## config.mk

```make
export PLATFORM = ihp-sg13g2
export DESIGN_NAME = fc_spike_vote_classifier
export DESIGN_NICKNAME = d
export VERILOG_FILES = /design/src/rtl/fc_spike_vote_classifier_pkg.sv /design/src/rtl/fc_spike_vote_classifier_spike_count_bank.sv /design/src/rtl/fc_spike_vote_classifier.sv
export SDC_FILE = /design/constraint.sdc
export NUM_CORES = 1
export LEC_CHECK = 0
export BUFFER_PORTS_ARGS = -buffer_cell sg13g2_buf_2
export CAP_MARGIN = 15
export CORE_MARGIN = 17
export CORE_UTILIZATION = 45
export CTS_BUF_LIST = sg13g2_buf_8
export DETAILED_ROUTE_END_ITERATION = 12
export SYNTH_ARGS = -nofsm -noshare
export SYNTH_HDL_FRONTEND = slang
export SYNTH_SLANG_ARGS = --single-unit
```

## constraint.sdc

```tcl
create_clock -name clk -period 3.55 [get_ports clk]
set_input_delay 0.355 -clock clk [delete_from_list [all_inputs] [get_ports clk]]
set_output_delay 0.355 -clock clk [all_outputs]
set_load 0.005 [all_outputs]
```

## src/rtl/fc_spike_vote_classifier_pkg.sv

```systemverilog
// Shared constants and FSM encoding for the spike-vote output classifier.
// Kept alongside the core's spike index width so both sides agree on sizing.
package fc_spike_vote_classifier_pkg;

  localparam int SYNAPSE_INDEX = 16;
  localparam int CLS_NUM       = 10;
  localparam int CLS_CNT_W     = 8;
  localparam int CLS_ID_W      = 4;

  typedef enum logic [1:0] {
    ST_IDLE = 2'd0,
    ST_SCAN = 2'd1,
    ST_DONE = 2'd2
  } cls_state_e;

endpackage

```

## src/rtl/fc_spike_vote_classifier_spike_count_bank.sv

```systemverilog
// One bank of per-class saturating spike counters with an increment port
// and a combinational read-and-clear port used by the argmax scan.
module spike_count_bank
  import fc_spike_vote_classifier_pkg::*;
#(
  parameter int NUM_CLASS = CLS_NUM,
  parameter int CNT_W     = CLS_CNT_W
) (
  input  logic                clk,
  input  logic                rst,
  input  logic                inc_en,
  input  logic [CLS_ID_W-1:0] inc_idx,
  input  logic                clr_en,
  input  logic [CLS_ID_W-1:0] rd_idx,
  output logic [CNT_W-1:0]    rd_cnt
);

  logic [CNT_W-1:0] r_cnt [NUM_CLASS];

  function automatic logic [CNT_W-1:0] sat_inc(input logic [CNT_W-1:0] v);
    return (&v) ? v : v + 1'b1;
  endfunction

  always_ff @(posedge clk or posedge rst) begin
    if (rst) begin
      for (int i = 0; i < NUM_CLASS; i++) r_cnt[i] <= '0;
    end else begin
      for (int i = 0; i < NUM_CLASS; i++) begin
        // The top never clears and increments the same bank in one cycle.
        if (clr_en && rd_idx == CLS_ID_W'(i))
          r_cnt[i] <= '0;
        else if (inc_en && inc_idx == CLS_ID_W'(i))
          r_cnt[i] <= sat_inc(r_cnt[i]);
      end
    end
  end

  always_comb begin
    rd_cnt = '0;
    for (int i = 0; i < NUM_CLASS; i++)
      if (rd_idx == CLS_ID_W'(i)) rd_cnt = r_cnt[i];
  end

endmodule

```

## src/rtl/fc_spike_vote_classifier.sv

```systemverilog
// Per-frame spike-count voting: two ping-pong counter banks, a sequential
// argmax scan over the retired bank, and sticky range/overrun error flags.
module fc_spike_vote_classifier
  import fc_spike_vote_classifier_pkg::*;
#(
  parameter int NUM_CLASS = CLS_NUM,
  parameter int CNT_W     = CLS_CNT_W,
  parameter int IDX_W     = SYNAPSE_INDEX
) (
  input  logic                clk,
  input  logic                rst,
  input  logic                spike_valid,
  input  logic [IDX_W-1:0]    spike_index,
  input  logic                frame_end,
  output logic                class_valid,
  output logic [CLS_ID_W-1:0] class_id,
  output logic [CNT_W-1:0]    class_count,
  output logic                tie,
  output logic                busy,
  output logic                err_range,
  output logic                err_overrun
);

  cls_state_e          r_state;
  cls_state_e          w_state_nx;
  logic                r_act;
  logic [CLS_ID_W-1:0] r_scan_idx;
  logic [CNT_W-1:0]    r_best_cnt;
  logic [CLS_ID_W-1:0] r_best_id;
  logic                r_tie;

  logic                w_in_range;
  logic                w_inc;
  logic                w_scan;
  logic                w_last;
  logic [CNT_W-1:0]    w_rd_cnt0;
  logic [CNT_W-1:0]    w_rd_cnt1;
  logic [CNT_W-1:0]    w_rd_cnt;
  logic [CNT_W-1:0]    w_best_cnt_nx;
  logic [CLS_ID_W-1:0] w_best_id_nx;
  logic                w_tie_nx;

  assign w_in_range = spike_index < IDX_W'(NUM_CLASS);
  assign w_inc      = spike_valid && w_in_range;
  assign w_scan     = (r_state == ST_SCAN);
  assign w_last     = (r_scan_idx == CLS_ID_W'(NUM_CLASS - 1));
  assign w_rd_cnt   = r_act ? w_rd_cnt0 : w_rd_cnt1;

  // Bank r_act accumulates; bank ~r_act is scanned and cleared.
  spike_count_bank #(.NUM_CLASS(NUM_CLASS), .CNT_W(CNT_W)) u_bank0 (
    .clk     (clk),
    .rst     (rst),
    .inc_en  (w_inc && !r_act),
    .inc_idx (spike_index[CLS_ID_W-1:0]),
    .clr_en  (w_scan && r_act),
    .rd_idx  (r_scan_idx),
    .rd_cnt  (w_rd_cnt0)
  );

  spike_count_bank #(.NUM_CLASS(NUM_CLASS), .CNT_W(CNT_W)) u_bank1 (
    .clk     (clk),
    .rst     (rst),
    .inc_en  (w_inc && r_act),
    .inc_idx (spike_index[CLS_ID_W-1:0]),
    .clr_en  (w_scan && !r_act),
    .rd_idx  (r_scan_idx),
    .rd_cnt  (w_rd_cnt1)
  );

  always_comb begin
    w_best_cnt_nx = r_best_cnt;
    w_best_id_nx  = r_best_id;
    w_tie_nx      = r_tie;
    if (w_rd_cnt > r_best_cnt) begin
      w_best_cnt_nx = w_rd_cnt;
      w_best_id_nx  = r_scan_idx;
      w_tie_nx      = 1'b0;
    end else if (w_rd_cnt == r_best_cnt && r_scan_idx != '0) begin
      w_tie_nx      = 1'b1;
    end
  end

  always_ff @(posedge clk or posedge rst) begin
    if (rst) r_state <= ST_IDLE;
    else     r_state <= w_state_nx;
  end

  always_comb begin
    w_state_nx = r_state;
    case (r_state)
      ST_IDLE: if (frame_end) w_state_nx = ST_SCAN;
      ST_SCAN: if (w_last)    w_state_nx = ST_DONE;
      ST_DONE:                w_state_nx = ST_IDLE;
      default:                w_state_nx = ST_IDLE;
    endcase
  end

  always_ff @(posedge clk or posedge rst) begin
    if (rst) begin
      r_act       <= 1'b0;
      r_scan_idx  <= '0;
      r_best_cnt  <= '0;
      r_best_id   <= '0;
      r_tie       <= 1'b0;
      class_id    <= '0;
      class_count <= '0;
      tie         <= 1'b0;
    end else begin
      if (r_state == ST_IDLE && frame_end) begin
        r_act      <= !r_act;
        r_scan_idx <= '0;
        r_best_cnt <= '0;
        r_best_id  <= '0;
        r_tie      <= 1'b0;
      end else if (w_scan) begin
        r_scan_idx <= r_scan_idx + 1'b1;
        r_best_cnt <= w_best_cnt_nx;
        r_best_id  <= w_best_id_nx;
        r_tie      <= w_tie_nx;
        // Result registers load on the last scan edge so they change exactly as class_valid rises.
        if (w_last) begin
          class_id    <= w_best_id_nx;
          class_count <= w_best_cnt_nx;
          tie         <= w_tie_nx;
        end
      end
    end
  end

  always_ff @(posedge clk or posedge rst) begin
    if (rst) begin
      err_range   <= 1'b0;
      err_overrun <= 1'b0;
    end else begin
      if (spike_valid && !w_in_range)       err_range   <= 1'b1;
      if (frame_end && r_state != ST_IDLE)  err_overrun <= 1'b1;
    end
  end

  assign class_valid = (r_state == ST_DONE);
  assign busy        = (r_state != ST_IDLE);

endmodule

```

## ihp-sg13g2_excerpts/config.mk

```make
# From ihp-sg13g2/config.mk (excerpt)
# The design's config.mk overrides what is set with ?=.
export DONT_USE_CELLS += \
sg13g2_lgcp_1 \
sg13g2_sighold \
sg13g2_slgcp_1 \
sg13g2_dfrbp_2
export IO_PLACER_V ?= Metal2
export IO_PLACER_H ?= Metal3
export MIN_ROUTING_LAYER    ?= Metal2
export MAX_ROUTING_LAYER    ?= Metal5
```

## ihp-sg13g2_excerpts/tech.lef

```lef
# From ihp-sg13g2/lef/sg13g2_tech.lef (excerpt)
LAYER Metal2
  TYPE ROUTING ;
  DIRECTION VERTICAL ;
  PITCH 0.48 ;
  WIDTH 0.20 ;
END Metal2
LAYER Metal3
  TYPE ROUTING ;
  DIRECTION HORIZONTAL ;
  PITCH 0.42 ;
  WIDTH 0.20 ;
END Metal3
LAYER Metal4
  TYPE ROUTING ;
  DIRECTION VERTICAL ;
  PITCH 0.48 ;
  WIDTH 0.20 ;
END Metal4
LAYER Metal5
  TYPE ROUTING ;
  DIRECTION HORIZONTAL ;
  PITCH 0.42 ;
  WIDTH 0.20 ;
END Metal5
# From ihp-sg13g2/lef/sg13g2_stdcell.lef (excerpt)
SITE CoreSite
  CLASS CORE ;
  SIZE 0.48 BY 3.78 ;
END CoreSite
```

## ihp-sg13g2_excerpts/setRC.tcl

```tcl
# From ihp-sg13g2/setRC.tcl (excerpt)
# kohm/um and pF/um, for estimates until the routed wires are extracted.
set_layer_rc -layer Metal2 -resistance 2.53519E-03 -capacitance 1.69121E-04
set_layer_rc -layer Metal3 -resistance 1.54329E-03 -capacitance 1.82832E-04
set_layer_rc -layer Metal4 -resistance 6.31424E-04 -capacitance 1.66454E-04
set_layer_rc -layer Metal5 -resistance 6.84051E-04 -capacitance 8.57431E-05
set_wire_rc -signal -resistance 2.07259E-03 -capacitance 1.73072E-04
set_wire_rc -clock -resistance 2.48603E-03 -capacitance 1.44812E-04
```

## ihp-sg13g2_excerpts/cells.lib

```liberty
/* Parts of the Liberty data used for synthesis and timing (excerpt, values as in the source).
   Cells: for some kinds of gate, the type with the most total area after synthesis of the first
   run. It also covers part of the worst setup path after layout of the first run. Delay tables are
   given for some arcs of that path, cut to the rows and columns near its slews and loads. Of an
   arc's conditions, only those that set its delay on the path are kept. Other cells, attributes and
   tables are omitted. */
/* ihp-sg13g2/lib/sg13g2_stdcell_typ_1p20V_25C.lib */
library (sg13g2_stdcell_typ_1p20V_25C) {
  delay_model : table_lookup;
  capacitive_load_unit (1,pf);
  leakage_power_unit : "1pW";
  time_unit : "1ns";
  voltage_unit : "1V";
  nom_temperature : 25;
  nom_voltage : 1.2;
  operating_conditions (sg13g2_stdcell_typ_1p20V_25C) {
    process : 1;
    temperature : 25;
    voltage : 1.2;
  }
  lu_table_template (TIMING_DELAY_7x7ds1) {
    variable_1 : input_net_transition;
    variable_2 : total_output_net_capacitance;
  }
  cell (sg13g2_a21oi_2) {
    area : 14.5152;
    pin (Y) {
      direction : "output";
      function : "!((A1*A2)+B1)";
      timing () {
        related_pin : "A2";
        timing_sense : negative_unate;
        timing_type : combinational;
        cell_fall (TIMING_DELAY_7x7ds1) {
          index_1 ("0.3294, 0.6408");
          index_2 ("0.001, 0.0468");
          values ( \
            "0.11129, 0.26087", \
            "0.144108, 0.344108" \
          );
        }
      }
    }
    pin (A1) {
      direction : "input";
      capacitance : 0.00581304;
      rise_capacitance : 0.00575811;
      fall_capacitance : 0.00586796;
    }
    pin (A2) {
      direction : "input";
      capacitance : 0.00608028;
      rise_capacitance : 0.00617136;
      fall_capacitance : 0.0059892;
    }
    pin (B1) {
      direction : "input";
      capacitance : 0.00564011;
      rise_capacitance : 0.00578165;
      fall_capacitance : 0.00549856;
    }
  }
  cell (sg13g2_dfrbpq_1) {
    area : 48.9888;
    cell_leakage_power : 510.516;
    pin (Q) {
      direction : "output";
      function : "IQ";
      timing () {
        related_pin : "CLK";
        timing_sense : non_unate;
        timing_type : rising_edge;
        cell_rise (TIMING_DELAY_7x7ds1) {
          index_1 ("0.0186, 0.0966");
          index_2 ("0.039, 0.0648");
          values ( \
            "0.264872, 0.336742", \
            "0.303134, 0.374646" \
          );
        }
      }
    }
    pin (CLK) {
      direction : "input";
      capacitance : 0.00276968;
      rise_capacitance : 0.00296935;
      fall_capacitance : 0.00253673;
    }
    pin (D) {
      direction : "input";
      capacitance : 0.00141962;
      rise_capacitance : 0.00140953;
      fall_capacitance : 0.00142972;
    }
    pin (RESET_B) {
      direction : "input";
      capacitance : 0.00508666;
      rise_capacitance : 0.00509659;
      fall_capacitance : 0.00507838;
    }
    ff (IQ,IQN) {
      clear : "RESET_B'";
      clocked_on : "CLK";
      next_state : "D";
    }
  }
  cell (sg13g2_mux2_1) {
    area : 18.144;
    cell_leakage_power : 246.339;
    pin (X) {
      direction : "output";
      function : "(!S*A0)+(S*A1)";
      timing () {
        related_pin : "S";
        timing_sense : negative_unate;
        timing_type : combinational;
        when : "(A0 * !A1)";
        cell_fall (TIMING_DELAY_7x7ds1) {
          index_1 ("0.0186, 0.0966, 0.174");
          index_2 ("0.001, 0.0234");
          values ( \
            "0.138607, 0.204684", \
            "0.171992, 0.237997", \
            "0.193266, 0.259153" \
          );
        }
      }
    }
    pin (A0) {
      direction : "input";
      capacitance : 0.00278055;
      rise_capacitance : 0.00282301;
      fall_capacitance : 0.00273808;
    }
    pin (A1) {
      direction : "input";
      capacitance : 0.00288461;
      rise_capacitance : 0.0029269;
      fall_capacitance : 0.00284232;
    }
    pin (S) {
      direction : "input";
      capacitance : 0.00505031;
      rise_capacitance : 0.00509659;
      fall_capacitance : 0.00500403;
    }
  }
  cell (sg13g2_nand3_1) {
    area : 9.072;
    cell_leakage_power : 87.1848;
    pin (Y) {
      direction : "output";
      function : "!(A*B*C)";
    }
    pin (A) {
      direction : "input";
      capacitance : 0.00287977;
      rise_capacitance : 0.00291574;
      fall_capacitance : 0.0028438;
    }
    pin (B) {
      direction : "input";
      capacitance : 0.00300949;
      rise_capacitance : 0.00311491;
      fall_capacitance : 0.00290407;
    }
    pin (C) {
      direction : "input";
      capacitance : 0.00297917;
      rise_capacitance : 0.00310025;
      fall_capacitance : 0.00285809;
    }
  }
  cell (sg13g2_nand4_1) {
    area : 10.8864;
    pin (Y) {
      direction : "output";
      function : "!(A*B*C*D)";
      timing () {
        related_pin : "C";
        timing_sense : negative_unate;
        timing_type : combinational;
        cell_fall (TIMING_DELAY_7x7ds1) {
          index_1 ("0.0186, 0.0966");
          index_2 ("0.001, 0.0234");
          values ( \
            "0.0791897, 0.257114", \
            "0.10484, 0.287102" \
          );
        }
      }
    }
    pin (A) {
      direction : "input";
      capacitance : 0.00287103;
      rise_capacitance : 0.00290247;
      fall_capacitance : 0.00283958;
    }
    pin (B) {
      direction : "input";
      capacitance : 0.00301034;
      rise_capacitance : 0.00310698;
      fall_capacitance : 0.00291369;
    }
    pin (C) {
      direction : "input";
      capacitance : 0.00302907;
      rise_capacitance : 0.00313842;
      fall_capacitance : 0.00291972;
    }
    pin (D) {
      direction : "input";
      capacitance : 0.00299934;
      rise_capacitance : 0.00312127;
      fall_capacitance : 0.00287742;
    }
  }
  cell (sg13g2_nor2_1) {
    area : 7.2576;
    cell_leakage_power : 82.9235;
    pin (Y) {
      direction : "output";
      function : "!(A+B)";
    }
    pin (A) {
      direction : "input";
      capacitance : 0.00304068;
      rise_capacitance : 0.00301218;
      fall_capacitance : 0.00306918;
    }
    pin (B) {
      direction : "input";
      capacitance : 0.00291906;
      rise_capacitance : 0.00299277;
      fall_capacitance : 0.00284534;
    }
  }
  cell (sg13g2_nor4_2) {
    area : 21.7728;
    pin (Y) {
      direction : "output";
      function : "!(A+B+C+D)";
      timing () {
        related_pin : "B";
        timing_sense : negative_unate;
        timing_type : combinational;
        cell_rise (TIMING_DELAY_7x7ds1) {
          index_1 ("0.0966, 0.174, 0.3294");
          index_2 ("0.001, 0.0468, 0.078");
          values ( \
            "0.131772, 0.407908, 0.592791", \
            "0.148284, 0.429142, 0.614416", \
            "0.171035, 0.469407, 0.655678" \
          );
        }
      }
    }
    pin (A) {
      direction : "input";
      capacitance : 0.00575888;
      rise_capacitance : 0.00569235;
      fall_capacitance : 0.0058254;
    }
    pin (B) {
      direction : "input";
      capacitance : 0.00571716;
      rise_capacitance : 0.00569981;
      fall_capacitance : 0.0057345;
    }
    pin (C) {
      direction : "input";
      capacitance : 0.00567206;
      rise_capacitance : 0.00570015;
      fall_capacitance : 0.00564397;
    }
    pin (D) {
      direction : "input";
      capacitance : 0.00553397;
      rise_capacitance : 0.00571868;
      fall_capacitance : 0.00534926;
    }
  }
  cell (sg13g2_or3_1) {
    area : 12.7008;
    pin (X) {
      direction : "output";
      function : "(A+B+C)";
      timing () {
        related_pin : "C";
        timing_sense : positive_unate;
        timing_type : combinational;
        cell_rise (TIMING_DELAY_7x7ds1) {
          index_1 ("0.174, 0.3294");
          index_2 ("0.001, 0.0234");
          values ( \
            "0.11542, 0.183625", \
            "0.147481, 0.219189" \
          );
        }
      }
    }
    pin (A) {
      direction : "input";
      capacitance : 0.00259423;
      rise_capacitance : 0.00260481;
      fall_capacitance : 0.00258366;
    }
    pin (B) {
      direction : "input";
      capacitance : 0.00252763;
      rise_capacitance : 0.00256438;
      fall_capacitance : 0.00249088;
    }
    pin (C) {
      direction : "input";
      capacitance : 0.00240308;
      rise_capacitance : 0.00249939;
      fall_capacitance : 0.00230678;
    }
  }
  cell (sg13g2_xor2_1) {
    area : 14.5152;
    cell_leakage_power : 184.817;
    pin (X) {
      direction : "output";
      function : "(A^B)";
    }
    pin (A) {
      direction : "input";
      capacitance : 0.00574527;
      rise_capacitance : 0.00581365;
      fall_capacitance : 0.00567688;
    }
    pin (B) {
      direction : "input";
      capacitance : 0.00513561;
      rise_capacitance : 0.00521677;
      fall_capacitance : 0.00505445;
    }
  }
}
```

**After elaboration in Yosys (flattened, before gate mapping)**

Index checks and enable logic that the tools add are counted.
W data, S select, Z words.

- Memories kept: 0
- Memory bits (writable): 0
- Bits in latches: 0
- ROM bits: 0
- Register bits: 195

- Shift operators: 0
- Multipliers: 0
- Muxes and demuxes: 96
- $add $sub $neg: 21
- $lt $le $gt $ge: 2
- Bitwise gates (word level): 1
- Eq/ne operators: 43
- Div/mod/pow operators: 0
- Reductions and logical operators: 119

Operators by type and width:

| cell | count |
|---|---|
| $mux W8 | 84 |
| $add A8 B1 Y8 const B | 20 |
| $reduce_and A8 Y1 | 20 |
| $logic_and A1 B1 Y1 | 49 |
| $reduce_bool A2 Y1 | 22 |
| $ne A2 B1 Y1 const B | 21 |
| $reduce_and A2 Y1 | 21 |
| $eq A4 B3 Y1 const B | 8 |
| $mux W4 | 5 |
| $eq A4 B2 Y1 const B | 4 |
| $eq A4 B4 Y1 const B | 4 |
| $lt A16 B4 Y1 const B | 1 |
| $eq A4 B1 Y1 const B | 2 |
| $eq A8 B8 Y1 | 1 |
| $gt A8 B8 Y1 | 1 |
| $logic_not A4 Y1 | 2 |
| $add A4 B1 Y4 const B | 1 |
| $mux W1 | 4 |
| $mux W2 | 2 |
| $pmux W2 S2 | 1 |
| $reduce_bool A4 Y1 | 1 |
| $reduce_and A3 Y1 | 1 |
| $eq A2 B1 Y1 const B | 1 |
| $eq A2 B2 Y1 const B | 1 |
| other kinds (4) | 5 |

**Depth between registers and ports, before layout**

Gate-level depths: netlist of the first run.

- Depth after elaboration: 18
- Mapped depth: 15
- Mapped depth without buffers: 10

**Modules after synthesis**

From an unflattened synthesis of the first run, not the netlist that was laid out.

- Cells, all modules: 1538
- Area, all modules: 23534.8 sq um

Modules (own cells, without submodules):

| module | times used | cells each | area an instance (sq um) |
|---|---|---|---|
| spike_count_bank (u_bank1) | 1 | 647 | 9935.1 |
| spike_count_bank (u_bank0) | 1 | 656 | 9822.3 |
| fc_spike_vote_classifier | 1 | 235 | 3777.3 |

**Worst setup path before layout of the first run**

No wires, ideal clock.

- Kind: reg2reg
- From: reg r_scan_idx[2]
- To: reg r_best_cnt[0]
- Setup time: 0.122 ns
- Data required time: 3.428 ns
- Period minus slack after synthesis: 2.021 ns
- Cell stages (with the launch flop): 14
- Data arrival time: 1.899 ns
- Path buffers: 3
- Path slack: 1.529 ns
- Path through: dfrbpq_1 -> buf_16 -> buf_16 -> mux2_1 -> a22oi_1 -> inv_1 -> a221oi_1 -> or3_1 -> nand4_1 -> nor4_2 -> a21oi_2 -> o21ai_1 -> buf_8 -> mux2_1

- Word-level cells in the longest chain between the ends: 16
- Elaborated cells on any way between the ends: 35

Ends and longest elaborated chain:

| what | line | text |
|---|---|---|
| start, declared | fc_spike_vote_classifier.sv:27 | `logic [CLS_ID_W-1:0] r_scan_idx;` |
| start signal, assigned | fc_spike_vote_classifier.sv:116 | `r_scan_idx <= r_scan_idx + 1'b1;` |
| $logic_not A4 Y1 | fc_spike_vote_classifier_spike_count_bank.sv:41 | `if (rd_idx == CLS_ID_W'(i)) rd_cnt = r_cnt[i];` |
| $mux W8 (10 in series) | fc_spike_vote_classifier_spike_count_bank.sv:41 |  |
| $mux W8 (*) | fc_spike_vote_classifier.sv:47 | `assign w_rd_cnt = r_act ? w_rd_cnt0 : w_rd_cnt1;` |
| $gt A8 B8 Y1 | fc_spike_vote_classifier.sv:74 | `if (w_rd_cnt > r_best_cnt) begin` |
| $mux W8 (*) | fc_spike_vote_classifier.sv:74 |  |
| $mux W8 (*) | fc_spike_vote_classifier.sv:115 | `end else if (w_scan) begin` |
| $mux W8 (*) | fc_spike_vote_classifier.sv:109 | `if (r_state == ST_IDLE && frame_end) begin` |
| end signal, assigned | fc_spike_vote_classifier.sv:117 | `r_best_cnt <= w_best_cnt_nx;` |
| end, declared | fc_spike_vote_classifier.sv:28 | `logic [CNT_W-1:0] r_best_cnt;` |

Every way passes the cells marked *; elsewhere a longest branch is shown, timed or not. The select of a mux whose other input is x is not followed.
A chain may end at the register's enable or synchronous reset.

**Worst setup path after layout of the first run**

- From: reg r_scan_idx[0]
- To: reg r_best_id[0]

- Word-level cells in the longest chain between the ends: 16
- Elaborated cells on any way between the ends: 35

Ends and longest elaborated chain:

| what | line | text |
|---|---|---|
| $logic_not A4 Y1 | fc_spike_vote_classifier_spike_count_bank.sv:41 |  |
| $mux W8 (10 in series) | fc_spike_vote_classifier_spike_count_bank.sv:41 |  |
| $mux W8 | fc_spike_vote_classifier.sv:47 |  |
| $gt A8 B8 Y1 | fc_spike_vote_classifier.sv:74 |  |
| $mux W4 (*) | fc_spike_vote_classifier.sv:74 |  |
| $mux W4 (*) | fc_spike_vote_classifier.sv:115 |  |
| $mux W4 (*) | fc_spike_vote_classifier.sv:109 |  |
| end signal, assigned | fc_spike_vote_classifier.sv:118 | `r_best_id <= w_best_id_nx;` |
| end, declared | fc_spike_vote_classifier.sv:29 | `logic [CLS_ID_W-1:0] r_best_id;` |

Marks and branches as above.

**Use of the excerpt's cells after synthesis of the first run**

Instances and area:

| cell type | count | area of all instances (sq um) |
|---|---|---|
| dfrbpq_1 | 195 | 9552.8 |
| nor2_1 | 216 | 1567.6 |
| nand3_1 | 117 | 1061.4 |
| xor2_1 | 73 | 1059.6 |
| mux2_1 | 35 | 635.0 |
| nand4_1 | 31 | 337.5 |
| nor4_2 | 8 | 174.2 |
| or3_1 | 4 | 50.8 |
| a21oi_2 | 1 | 14.5 |
| types not in the excerpt (28) | 672 | 6744.7 |
| all cells | 1352 | 21198.2 |

**Slew, load and delay along the final worst setup path of the first run**

Loads are pin plus wire capacitance. Wire resistance can move a delay away from a plain table lookup.

- Kind: reg2reg
- Launch clock arrival: 0.3022 ns

Arcs:

| cell type | arc | edge in and out | wire delay to the input (ns) | slew at the input (ns) | output load (pF) | arc delay (ns) | output arrival (ns) |
|---|---|---|---|---|---|---|---|
| dfrbpq_1 | CLK -> Q | rise -> rise | 0.0000 | 0.0264 | 0.0452 | 0.2856 | 0.5877 |
| buf_1 | A -> X | rise -> rise | 0.0009 | 0.1879 | 0.0287 | 0.1883 | 0.7769 |
| buf_1 | A -> X | rise -> rise | 0.0004 | 0.1238 | 0.0329 | 0.1831 | 0.9604 |
| buf_1 | A -> X | rise -> rise | 0.0004 | 0.1399 | 0.0368 | 0.1986 | 1.1593 |
| mux2_1 | S -> X | rise -> fall | 0.0004 | 0.1558 | 0.0055 | 0.2014 | 1.3611 |
| nand3_1 | C -> Y | fall -> rise | 0.0000 | 0.0424 | 0.0037 | 0.0489 | 1.4101 |
| nand3_1 | B -> Y | rise -> fall | 0.0000 | 0.0493 | 0.0080 | 0.1071 | 1.5172 |
| nor4_2 | D -> Y | fall -> rise | 0.0001 | 0.0998 | 0.0239 | 0.2267 | 1.7440 |
| or3_1 | C -> X | rise -> rise | 0.0007 | 0.2532 | 0.0085 | 0.1553 | 1.9000 |
| nand4_1 | C -> Y | rise -> fall | 0.0001 | 0.0502 | 0.0108 | 0.1679 | 2.0680 |
| nor4_2 | B -> Y | fall -> rise | 0.0001 | 0.1557 | 0.0367 | 0.3622 | 2.4303 |
| a21oi_2 | A2 -> Y | rise -> fall | 0.0006 | 0.3552 | 0.0046 | 0.1260 | 2.5568 |
| o21ai_1 | B1 -> Y | fall -> rise | 0.0000 | 0.0768 | 0.0361 | 0.1791 | 2.7359 |
| buf_1 | A -> X | rise -> rise | 0.0003 | 0.3762 | 0.0391 | 0.2532 | 2.9894 |
| mux2_1 | S -> X | rise -> fall | 0.0005 | 0.1658 | 0.0027 | 0.1960 | 3.1859 |

- Data arrival time: 3.1859 ns
- Data required time: 3.7361 ns
- Path slack: 0.5502 ns

==> metrics.md, run 1 <==
| Metric | Value |
|---|---|
| Die height | 251.1 um |
| Pin count of the biggest net entering global routing | 17 |
| Most prevalent standard cell on the critical path | buf_1 |
| Router iterations before antenna repair | 7 |
| Global placer's final weighted congestion | 0.5535 |
| Share of the clock period used by the worst path after layout | 84.50% |
| Critical path data required time | 3740 ps |
| RSZ-0062 raised after global routing | false |
| Power Dens Cells | 311.7 mW/mm^2 |
| Starting density of the core | 46.26% |
| Worst VDD drop | 5360 uV |
| Overall overflow remaining after global route | 0 |
| Syn_nets | 1,372 |
| FP Rows | 56 |
| Crit-path max cell delay | 360 ps |
| Endpoints failing hold | 0 |
| Layout net count | 1,461 |
| CTS buffer count | 49 |
| Count of maximum capacitance violations | 0 |
| Synthesized instance count | 1,352 |
| Vias in the first global route | 9,912 |
| Sequential-to-total area share from yosys stat | 45.06% |
| DRC errors left | 0 |
| Post-CTS setup-driven buffer insertion count | 0 |
| Kind of start point of the critical path | flop |
| Number of port buffers | 36 |
| Max-slew violation count | 0 |
| Well-Tap Cells | 0 |
| Achievable Freq | 333.4 MHz |
| Total number of vias | 9,847 |
| Post-detailed-routing wire length | 45.40 mm |
| Area growth syn-to-layout | 5.529% |
| Most used cells in the layout excluding fill and tap cells | 216 x nor2_1, 195 x dfrbpq_1, 117 x nand3_1 |
| Pleak | 1562 nW |
| Worst path arrival time | 3190 ps |
| Max-fanout violation count | 1 |
| Setup TNS | 0 ps |
| TritonCTS clock tree | built |
| Critical path buffer and inverter count | 4 |
| Placeable core region | 0.04582 sq mm |
| Number of antenna violations at the first check in global routing | 0 |
| Depth of the CTS H-tree | 5 |
| Clock buffer depth | 3 |
| Commonest register cell after synthesis | dfrbpq_1 |
| Routed vias/inst | 6.829 |
| Kind of cell adding the most delay to the critical path | simple AND/OR/NAND/NOR gates |
| Post-synthesis cell area | 0.02120 sq mm |
| Transition time at the pin with the least slew margin | 661.9 ps |
| Sequence of cells on the critical path | buf_1 -> buf_1 -> buf_1 -> mux2_1 -> nand3_1 -> nand3_1 -> nor4_2 -> or3_1 -> nand4_1 -> nor4_2 -> a21oi_2 -> o21ai_1 -> buf_1 -> mux2_1 |
| Clock insertion delay at the later pin of the skew report | 310 ps |
| Status | finished, violations left |
| Detailed router's first-iteration violation count | 597 |
| CP max FO | 8 |
| Number of library cell types mapped by synthesis | 37 |
| Most common cell after layout, fill and taps aside | nor2_1 |
| Crit path time final | 3000 ps |
| Overall global routing resource usage | 9.616% |
| Sinks on the clock net | 195 |
| Hold WC Path Type | in -> reg |
| Wire length per cell after detailed routing | 31.49 um |
| First-pass GRT wire length | 69.91 mm |
| DRT antenna net count | 0 |
| I/O Pins | 37 |
| Failing checks | max-fanout violations |
| DIE AREA | 0.06303 sq mm |
| Synthesized area per cell | 15.68 sq um |
| Setup clock skew after layout | 8.392 ps |
| Total inserted antenna cells | 0 |
| Proportion of layout cells with a drive suffix above 1 | 7.143% |
| Slowest stage cell, crit path | nor4_2 |
| Tightest slew margin relative to the limit | 73.60% |
| Total of cells resized after clock tree synthesis | 0 |
| Post-synthesis sequential element count | 195 |
| HPWL Detailed | 35.83 mm |
| Master cell of the clock root buffer | buf_8 |
| Start-to-end type of the worst setup path | reg -> reg |
| Worst setup EP type | flop |
| Final core area utilization | 48.82% |
| Clock Pin Slew Worst Setup and Hold Paths | 30 ps |
| Count of warnings emitted by yosys | 1 |
| Floorplan die width | 251.1 um |
| Final setup violation count | 0 |
| Hold-fix buffer count after cts | 0 |
worst paths after layout:
check                                          startpoint                             to  cells past startpoint  slack, ps
worst max-delay path            r_scan_idx[0]$_DFFE_PP0P_       r_best_id[0]$_DFFE_PP0P_                     14        550
max in group asynchronous                             rst      r_best_cnt[3]$_DFFE_PP0P_                      7       2170
worst max register to register  r_scan_idx[0]$_DFFE_PP0P_       r_best_id[0]$_DFFE_PP0P_                     14        550
min in group asynchronous                             rst  u_bank0.r_cnt[74]$_DFFE_PP0P_                      2        330
worst min-delay path                          spike_valid          err_range$_DFFE_PP0P_                      2        260
worst min register to register    class_id[2]$_DFFE_PP0P_        class_id[2]$_DFFE_PP0P_                      2        280
through the flow:
| step | instance area [sq um] | hold WS [ps] | std cells | power (mW) | setup slack (ps) |
|---|---|---|---|---|---|
| floorplan | 21200 | 269.8 | 1352 | 5.016 | 1307 |
| global placement | 21200 | 272.3 | 1390 | 5.301 | 751.8 |
| detailed placement | 21200 | 275.4 | 1390 | 5.319 | 668.8 |
| CTS | 22370 | 229.1 | 1442 | 6.947 | 646.4 |
| global route | 22370 | 229.7 | 1442 | 7.255 | 386.3 |
| finish | 22370 | 255.1 | 1442 | 6.974 | 550.2 |
cell usage after synthesis (18+ instances only):
library cell | count | area share [%]
nor2b_1 | 24 | 1.0
xnor2_1 | 58 | 4.0
xor2_1 | 73 | 5.0
nor2_1 | 216 | 7.4
a22oi_1 | 32 | 1.6
a21oi_1 | 68 | 2.9
nor3_1 | 35 | 1.5
buf_1 | 50 | 1.7
and4_1 | 29 | 2.0
mux2_1 | 35 | 3.0
nand4_1 | 31 | 1.6
o21ai_1 | 42 | 1.8
nand2_1 | 94 | 3.2
and2_1 | 50 | 2.1
inv_1 | 61 | 1.6
buf_2 | 18 | 0.77
nand3_1 | 117 | 5.0
dfrbpq_1 | 195 | 45
routing by layer:
metal   share of wire, %  global-route usage [%]  vias up  wire length, um
Metal3                48                   16.67      313            21810
Metal2                46                   21.84     4587            21110
Metal1                 -                       -     4934                -
Metal5              0.22                       0        -              100
Metal4               5.2                  0.4681       13             2381
power by group:
part           switching [mW]  internal (mW)
registers               0.183           3.35
logic                    1.12          0.685
clock network           0.617           1.01
final cells by class:
type / count / area, sq um
fill: 2667 / 23450
timing repair buffer: 127 / 990.7
sequential: 195 / 9553
inverter: 61 / 333.9
multi-input combinational: 1007 / 10320
clock buffer: 49 / 1156
clock inverter: 3 / 16.33
worst reg2reg max path, delay by kind of cell (launching register included):
kind            cells  stage delay, ps
flops               1             290
mux                 2             400
buf+inv             4             820
compound gates      2             310
simple gates        6            1080
flip-flops by register name, indices dropped and copies added, names as in the netlist:
signal         flops
class_count        8
class_id           4
err_range          1
r_state            2
err_overrun        1
r_act              1
r_scan_idx         4
u_bank0.r_cnt     80
r_best_id          4
u_bank1.r_cnt     80
tie                1
r_best_cnt         8
r_tie              1
logic make-up (layout without fill, tap and decap cells):
kind of cell	after synthesis	after routing	synth area share, %
AND/OR/NAND/NOR	669	669	28.12
flip-flops	195	195	45.06
AO/OA/AOI/OAI	169	169	8.066
buffers and inverters	150	240	6.248
XOR/XNOR	131	131	8.970
multiplexers	38	38	3.535
No activity file was read; power rests on OpenSTA's default activity.
==> run 2, diff against run 1 <==
clock period = 2.6 ns   (was 3.55 ns; I/O delays follow)
==> metrics.md, run 2 (synthesized netlist as in run 1, its figures left out) <==
| Metric | Value |
|---|---|
| Floorplan die width | 251.1 um |
| CTS buffer count | 49 |
| Launching point of the worst reg2reg path | r_scan_idx[3]$_DFFE_PP0P_ |
| Post-detailed-routing wire length | 45.62 mm |
| Share of the clock period used by the worst path after layout | 93.81% |
| Wire length on Metal3 | 22.00 mm |
| Max-fanout violation count | 1 |
| Number of stages on the worst hold path | 2 |
| Setup slack of the most critical reg-to-reg path | 160 ps |
| Worst setup EP type | flop |
| Slowest stage cell, crit path | dfrbpq_1 |
| Wire length on Metal2 | 21.20 mm |
| Kind of cell adding the most delay to the critical path | simple AND/OR/NAND/NOR gates |
| Most used cells in the layout excluding fill and tap cells | 216 x nor2_1, 195 x dfrbpq_1, 117 x nand3_1 |
| Total inserted antenna cells | 0 |
| Capture endpoint of the worst hold path | err_range$_DFFE_PP0P_ |
| Post-CTS setup-driven buffer insertion count | 0 |
| Sinks on the clock net | 195 |
| R2R cell count | 13 |
| I/O Pins | 37 |
| Overall overflow remaining after global route | 0 |
| Critical path buffer and inverter count | 3 |
| Tightest slew margin relative to the limit | 71.21% |
| Worst path arrival time | 2630 ps |
| Achievable Freq | 410.0 MHz |
| Share of total power in combinational logic | 27.0% |
| Pin count of the biggest net entering global routing | 17 |
| Vias in the first global route | 9,956 |
| Status | finished, violations left |
| Detailed router's first-iteration violation count | 686 |
| Depth of the CTS H-tree | 5 |
| DRC errors left | 0 |
| Sequential cell fraction of total power | 49.8% |
| Setup clock skew after layout | 8.432 ps |
| Transition time at the pin with the least slew margin | 721.8 ps |
| Die height | 251.1 um |
| Endpoints failing hold | 0 |
| Master cell of the clock root buffer | buf_8 |
| DIE AREA | 0.06303 sq mm |
| Pre-CTS setup slack | 233.5 ps |
| Setup TNS | 0 ps |
| Proportion of layout cells with a drive suffix above 1 | 8.033% |
| Critical path data required time | 2790 ps |
| Critical register-to-register path endpoint | r_tie$_DFFE_PP0P_ |
| Hold WC Path Type | in -> reg |
| Well-Tap Cells | 0 |
| Crit-path max cell delay | 280 ps |
| Router iterations before antenna repair | 5 |
| Sequence of cells on the critical path | buf_2 -> buf_1 -> nand3b_1 -> a21o_1 -> o21ai_1 -> a221oi_1 -> or3_1 -> nand4_1 -> nor4_2 -> buf_1 -> and2_1 -> a21o_2 -> a21o_1 |
| Internal power | 6.971 mW |
| RSZ-0062 raised after global routing | false |
| TritonCTS clock tree | built |
| Routed vias/inst | 6.795 |
| Worst hold start | spike_valid |
| Clock buffer depth | 3 |
| Setup slack after layout | 160.9 ps |
| Most common cell after layout, fill and taps aside | nor2_1 |
| Final setup violation count | 0 |
| Layout net count | 1,488 |
| CP max FO | 7 |
| Number of antenna violations at the first check in global routing | 0 |
| Wire length on Metal4 | 2.346 mm |
| Start-to-end type of the worst setup path | reg -> reg |
| Switch Pwr | 2.672 mW |
| Crit path time final | 2439 ps |
| Clk network pwr share | 23.2% |
| Worst VDD drop | 11,490 uV |
| Largest registers in the final layout | u_bank0.r_cnt x80, u_bank1.r_cnt x80 |
| Count of maximum capacitance violations | 0 |
| Starting density of the core | 46.26% |
| Global placer's final weighted congestion | 0.5401 |
| HPWL Detailed | 36.14 mm |
| Kind of start point of the critical path | flop |
| Clock insertion delay at the later pin of the skew report | 310 ps |
| Total number of vias | 9,982 |
| Number of port buffers | 36 |
| Placeable core region | 0.04582 sq mm |
| Power Dens Cells | 426.8 mW/mm^2 |
| DRT antenna net count | 0 |
| First-pass GRT wire length | 69.21 mm |
| Area growth syn-to-layout | 6.599% |
| FP Rows | 56 |
| Wire length per cell after detailed routing | 31.05 um |
| Overall global routing resource usage | 9.546% |
| Pleak | 1547 nW |
| Switching Fraction | 27.70% |
| Clock Pin Slew Worst Setup and Hold Paths | 30 ps |
| Failing checks | max-fanout violations |
| Max-slew violation count | 0 |
-- run 2: changes by cell type in the layout (fill, tap and decap cells not counted), sizes merged --
cell  before  now
buf      176  203
-- run 2: through the flow --
step	power, mW	instance area [sq um]	std cells	utilization, %	hold WS (ps)
floorplan	6.848	21200	1352	-	269.8
global placement	7.345	21420	1417	46.74	272.3
detailed placement	7.367	21420	1417	46.74	277.4
CTS	9.599	22590	1469	49.30	146.5
global route	10.03	22600	1469	49.32	142.5
finish	9.644	22600	1469	49.32	168.1
-- run 2: worst reg2reg max path, stage delays in order (launching register included) --
cell      delay [ps]
dfrbpq_1         280
buf_2            170
buf_1            160
nand3b_1         100
a21o_1           110
o21ai_1           80
a221oi_1         280
or3_1            160
nand4_1          170
nor4_2           210
buf_1            180
and2_1           170
a21o_2           130
a21o_1           110
-- run 2: worst max-delay path by stage --
| stage | startpoint | to | slack (ps) | depth (start not counted) |
|---|---|---|---|---|
| final | r_scan_idx[3]$_DFFE_PP0P_ | r_tie$_DFFE_PP0P_ | 160 | 13 |
| after global routing | r_scan_idx[3]$_DFFE_PP0P_ | r_tie$_DFFE_PP0P_ | 8 | 13 |
| after CTS | r_scan_idx[3]$_DFFE_PP0P_ | r_tie$_DFFE_PP0P_ | 230 | 13 |
| after detailed placement | r_scan_idx[3]$_DFFE_PP0P_ | r_tie$_DFFE_PP0P_ | 230 | 13 |
| after global placement | r_scan_idx[3]$_DFFE_PP0P_ | tie$_DFFE_PP0P_ | 280 | 13 |
| after floorplan | rst | class_count[0]$_DFFE_PP0P_ | 450 | 1 |
-- run 2: per-layer routing --
| metal | global-route usage (%) | part of all wire, % | vias to the layer above |
|---|---|---|---|
| Metal3 | 16.68 | 48 | 318 |
| Metal4 | 0.4612 | 5.1 | 15 |
| Metal1 | - | - | 4990 |
| Metal5 | 0 | 0.15 | - |
| Metal2 | 21.52 | 46 | 4659 |
-- run 2: cell type report --
type                    count  area [sq um]
flip-flops and latches    195          9553
inverters                  61         333.9
fillers                  2669         23230
repair buffers            154          1212
multi-input cells        1007         10330
clock buffers              49          1156
clock inverters             3         16.33
-- run 2: repair_timing --
action,in CTS,in global routing
resized for setup,0,3
setup endpoints to repair,0,11
hold buffers,0,0
-- run 2: power groups by stage --
stage / Combinational (mW) / Clock, mW / Sequential [mW]
2_1_floorplan: 2.11 / 0 / 4.74
3_3_place_gp: 2.51 / 0 / 4.83
3_5_place_dp: 2.53 / 0 / 4.84
4_1_cts: 2.54 / 2.26 / 4.80
5_1_grt: 2.80 / 2.39 / 4.84
6_report: 2.60 / 2.24 / 4.80
==> run 3, diff against run 2 <==
SLEW_MARGIN = 20   (was not set)
clock period = 2.5 ns   (was 2.6 ns; I/O delays follow)
==> metrics.md, run 3 (synthesized netlist as in run 1, its figures left out) <==
| Metric | Value |
|---|---|
| Critical path data required time | 2690 ps |
| Vias in the first global route | 9,907 |
| Sequential cell fraction of total power | 49.7% |
| Failing checks | max-fanout violations |
| Overall overflow remaining after global route | 0 |
| First-pass GRT wire length | 69.55 mm |
| TritonCTS clock tree | built |
| Area growth syn-to-layout | 6.856% |
| Wire length per cell after detailed routing | 31.07 um |
| Pre-CTS setup slack | 84.27 ps |
| Master cell of the clock root buffer | buf_8 |
| Clk network pwr share | 23.1% |
| Critical register-to-register path endpoint | r_best_cnt[0]$_DFFE_PP0P_ |
| Wire length on Metal4 | 2.451 mm |
| Share of total power in combinational logic | 27.1% |
| Critical path endpoint | r_best_cnt[0]$_DFFE_PP0P_ |
| Placeable core region | 0.04582 sq mm |
| Sinks on the clock net | 195 |
| FF+latch area | 0.009555 sq mm |
| Wire length on Metal3 | 21.71 mm |
| Tightest slew margin relative to the limit | 72.01% |
| Starting density of the core | 46.26% |
| Status | finished, violations left |
| Switch Pwr | 2.783 mW |
| Transition time at the pin with the least slew margin | 701.7 ps |
| Pin count of the biggest net entering global routing | 17 |
| HPWL Detailed | 36.27 mm |
| Total inserted antenna cells | 0 |
| CP max FO | 7 |
| Setup slack after layout | 128.0 ps |
| Depth of the CTS H-tree | 5 |
| Max-slew violation count | 0 |
| Kind of start point of the critical path | flop |
| R2R cell count | 13 |
| Setup clock skew after layout | 21.28 ps |
| CTS buffer count | 49 |
| Router iterations before antenna repair | 5 |
| Final core area utilization | 49.43% |
| Floorplan die width | 251.1 um |
| Hold-fix buffer count after cts | 0 |
| Total number of vias | 9,861 |
| Number of port buffers | 36 |
| Share of the clock period used by the worst path after layout | 94.88% |
| Max-fanout violation count | 1 |
| Count of maximum capacitance violations | 0 |
| Global placer's final weighted congestion | 0.5319 |
| Largest registers in the final layout | u_bank0.r_cnt x80, u_bank1.r_cnt x80 |
| Endpoints failing hold | 0 |
| Setup TNS | 0 ps |
| Overall global routing resource usage | 9.609% |
| Launching point of the worst reg2reg path | r_scan_idx[1]$_DFFE_PP0P_ |
| Fill cell instance count of the final layout | 2,644 |
| Final-layout worst hold slack | 137.5 ps |
| Well-Tap Cells | 0 |
| Routed vias/inst | 6.704 |
| Switching Fraction | 27.66% |
| Clock buffer depth | 3 |
| DRC errors left | 0 |
| I/O Pins | 37 |
| DRT antenna net count | 0 |
| Layout net count | 1,490 |
| Proportion of layout cells with a drive suffix above 1 | 8.498% |
| Number of stages on the worst hold path | 2 |
| Setup crit start | r_scan_idx[1]$_DFFE_PP0P_ |
| Most used cells in the layout excluding fill and tap cells | 216 x nor2_1, 194 x dfrbpq_1, 117 x nand3_1 |
| Setup slack of the most critical reg-to-reg path | 130 ps |
| Multi-input gate area in the final layout | 0.01033 sq mm |
| Crit path time final | 2372 ps |
| Power Dens Cells | 444.2 mW/mm^2 |
| Post-detailed-routing wire length | 45.70 mm |
| Achievable Freq | 421.6 MHz |
| Internal power | 7.279 mW |
| Wire length on Metal2 | 21.47 mm |
| FP Rows | 56 |
| DIE AREA | 0.06303 sq mm |
| Worst path arrival time | 2560 ps |
| Clock Pin Slew Worst Setup and Hold Paths | 30 ps |
| Worst setup EP type | flop |
| Die height | 251.1 um |
| Pleak | 1553 nW |
| Start-to-end type of the worst setup path | reg -> reg |
| Total power consumption of the routed design | 10.06 mW |
| Detailed router's first-iteration violation count | 645 |
| Clock insertion delay at the later pin of the skew report | 320 ps |
| Worst VDD drop | 7764 uV |
| Most common cell after layout, fill and taps aside | nor2_1 |
| RSZ-0062 raised after global routing | false |
| Hold WC Path Type | in -> reg |
| Number of antenna violations at the first check in global routing | 0 |
| Final setup violation count | 0 |
run 3: layout make-up:
cell class                      instances  share of cell area, %
Timing Repair Buffer                  156                  5.567
Sequential cell                       195                  42.18
Clock inverter                          3                0.07209
Clock buffer                           49                  5.102
Inverter                               61                  1.474
Multi-Input combinational cell       1007                  45.61
run 3: power by group through the flow:
stage          registers (mW)  clock network (mW)  logic, mW
3_3_place_gp             5.03                   0       2.63
5_1_grt                  5.04                2.47       2.94
3_5_place_dp             5.03                   0       2.65
4_1_cts                  5.00                2.35       2.66
6_report                 5.00                2.33       2.73
2_1_floorplan            4.93                   0       2.19
run 3: worst min path at each step:
stage / from / to / slack (ps)
after floorplan: class_id[1]$_DFFE_PP0P_ / class_id[1]$_DFFE_PP0P_ / 270
after global placement: err_overrun$_DFFE_PP0P_ / err_overrun$_DFFE_PP0P_ / 270
after detailed placement: err_range$_DFFE_PP0P_ / err_range$_DFFE_PP0P_ / 280
after CTS: spike_valid / err_range$_DFFE_PP0P_ / 120
after global routing: spike_valid / err_range$_DFFE_PP0P_ / 70
final: spike_valid / err_range$_DFFE_PP0P_ / 140
run 3: per-layer routing:
metal / track usage, % / share of wire, % / vias up
Metal5: 0 / 0.15 / -
Metal4: 0.2409 / 5.4 / 11
Metal3: 16.36 / 48 / 371
Metal2: 22.42 / 47 / 4493
Metal1: - / - / 4986
run 3: critical path, cell delays in order (launching register included):
cell	delay, ps
dfrbpq_1	230
buf_1	170
buf_1	160
nor2b_2	200
a22oi_1	90
nand2b_1	130
and4_1	170
o21ai_1	150
nand4_1	190
nor4_2	220
a21oi_2	90
o21ai_1	60
buf_1	210
mux2_1	210
run 3: through the flow:
stage	area [sq um]	cells
floorplan	21200	1352
global placement	21450	1418
detailed placement	21450	1418
CTS	22620	1470
global route	22650	1471
finish	22650	1471
run 3: repair_timing:
action | CTS | global route
setup buffers | 0 | 1
gates resized for setup | 0 | 5
setup endpoints to repair | 0 | 15
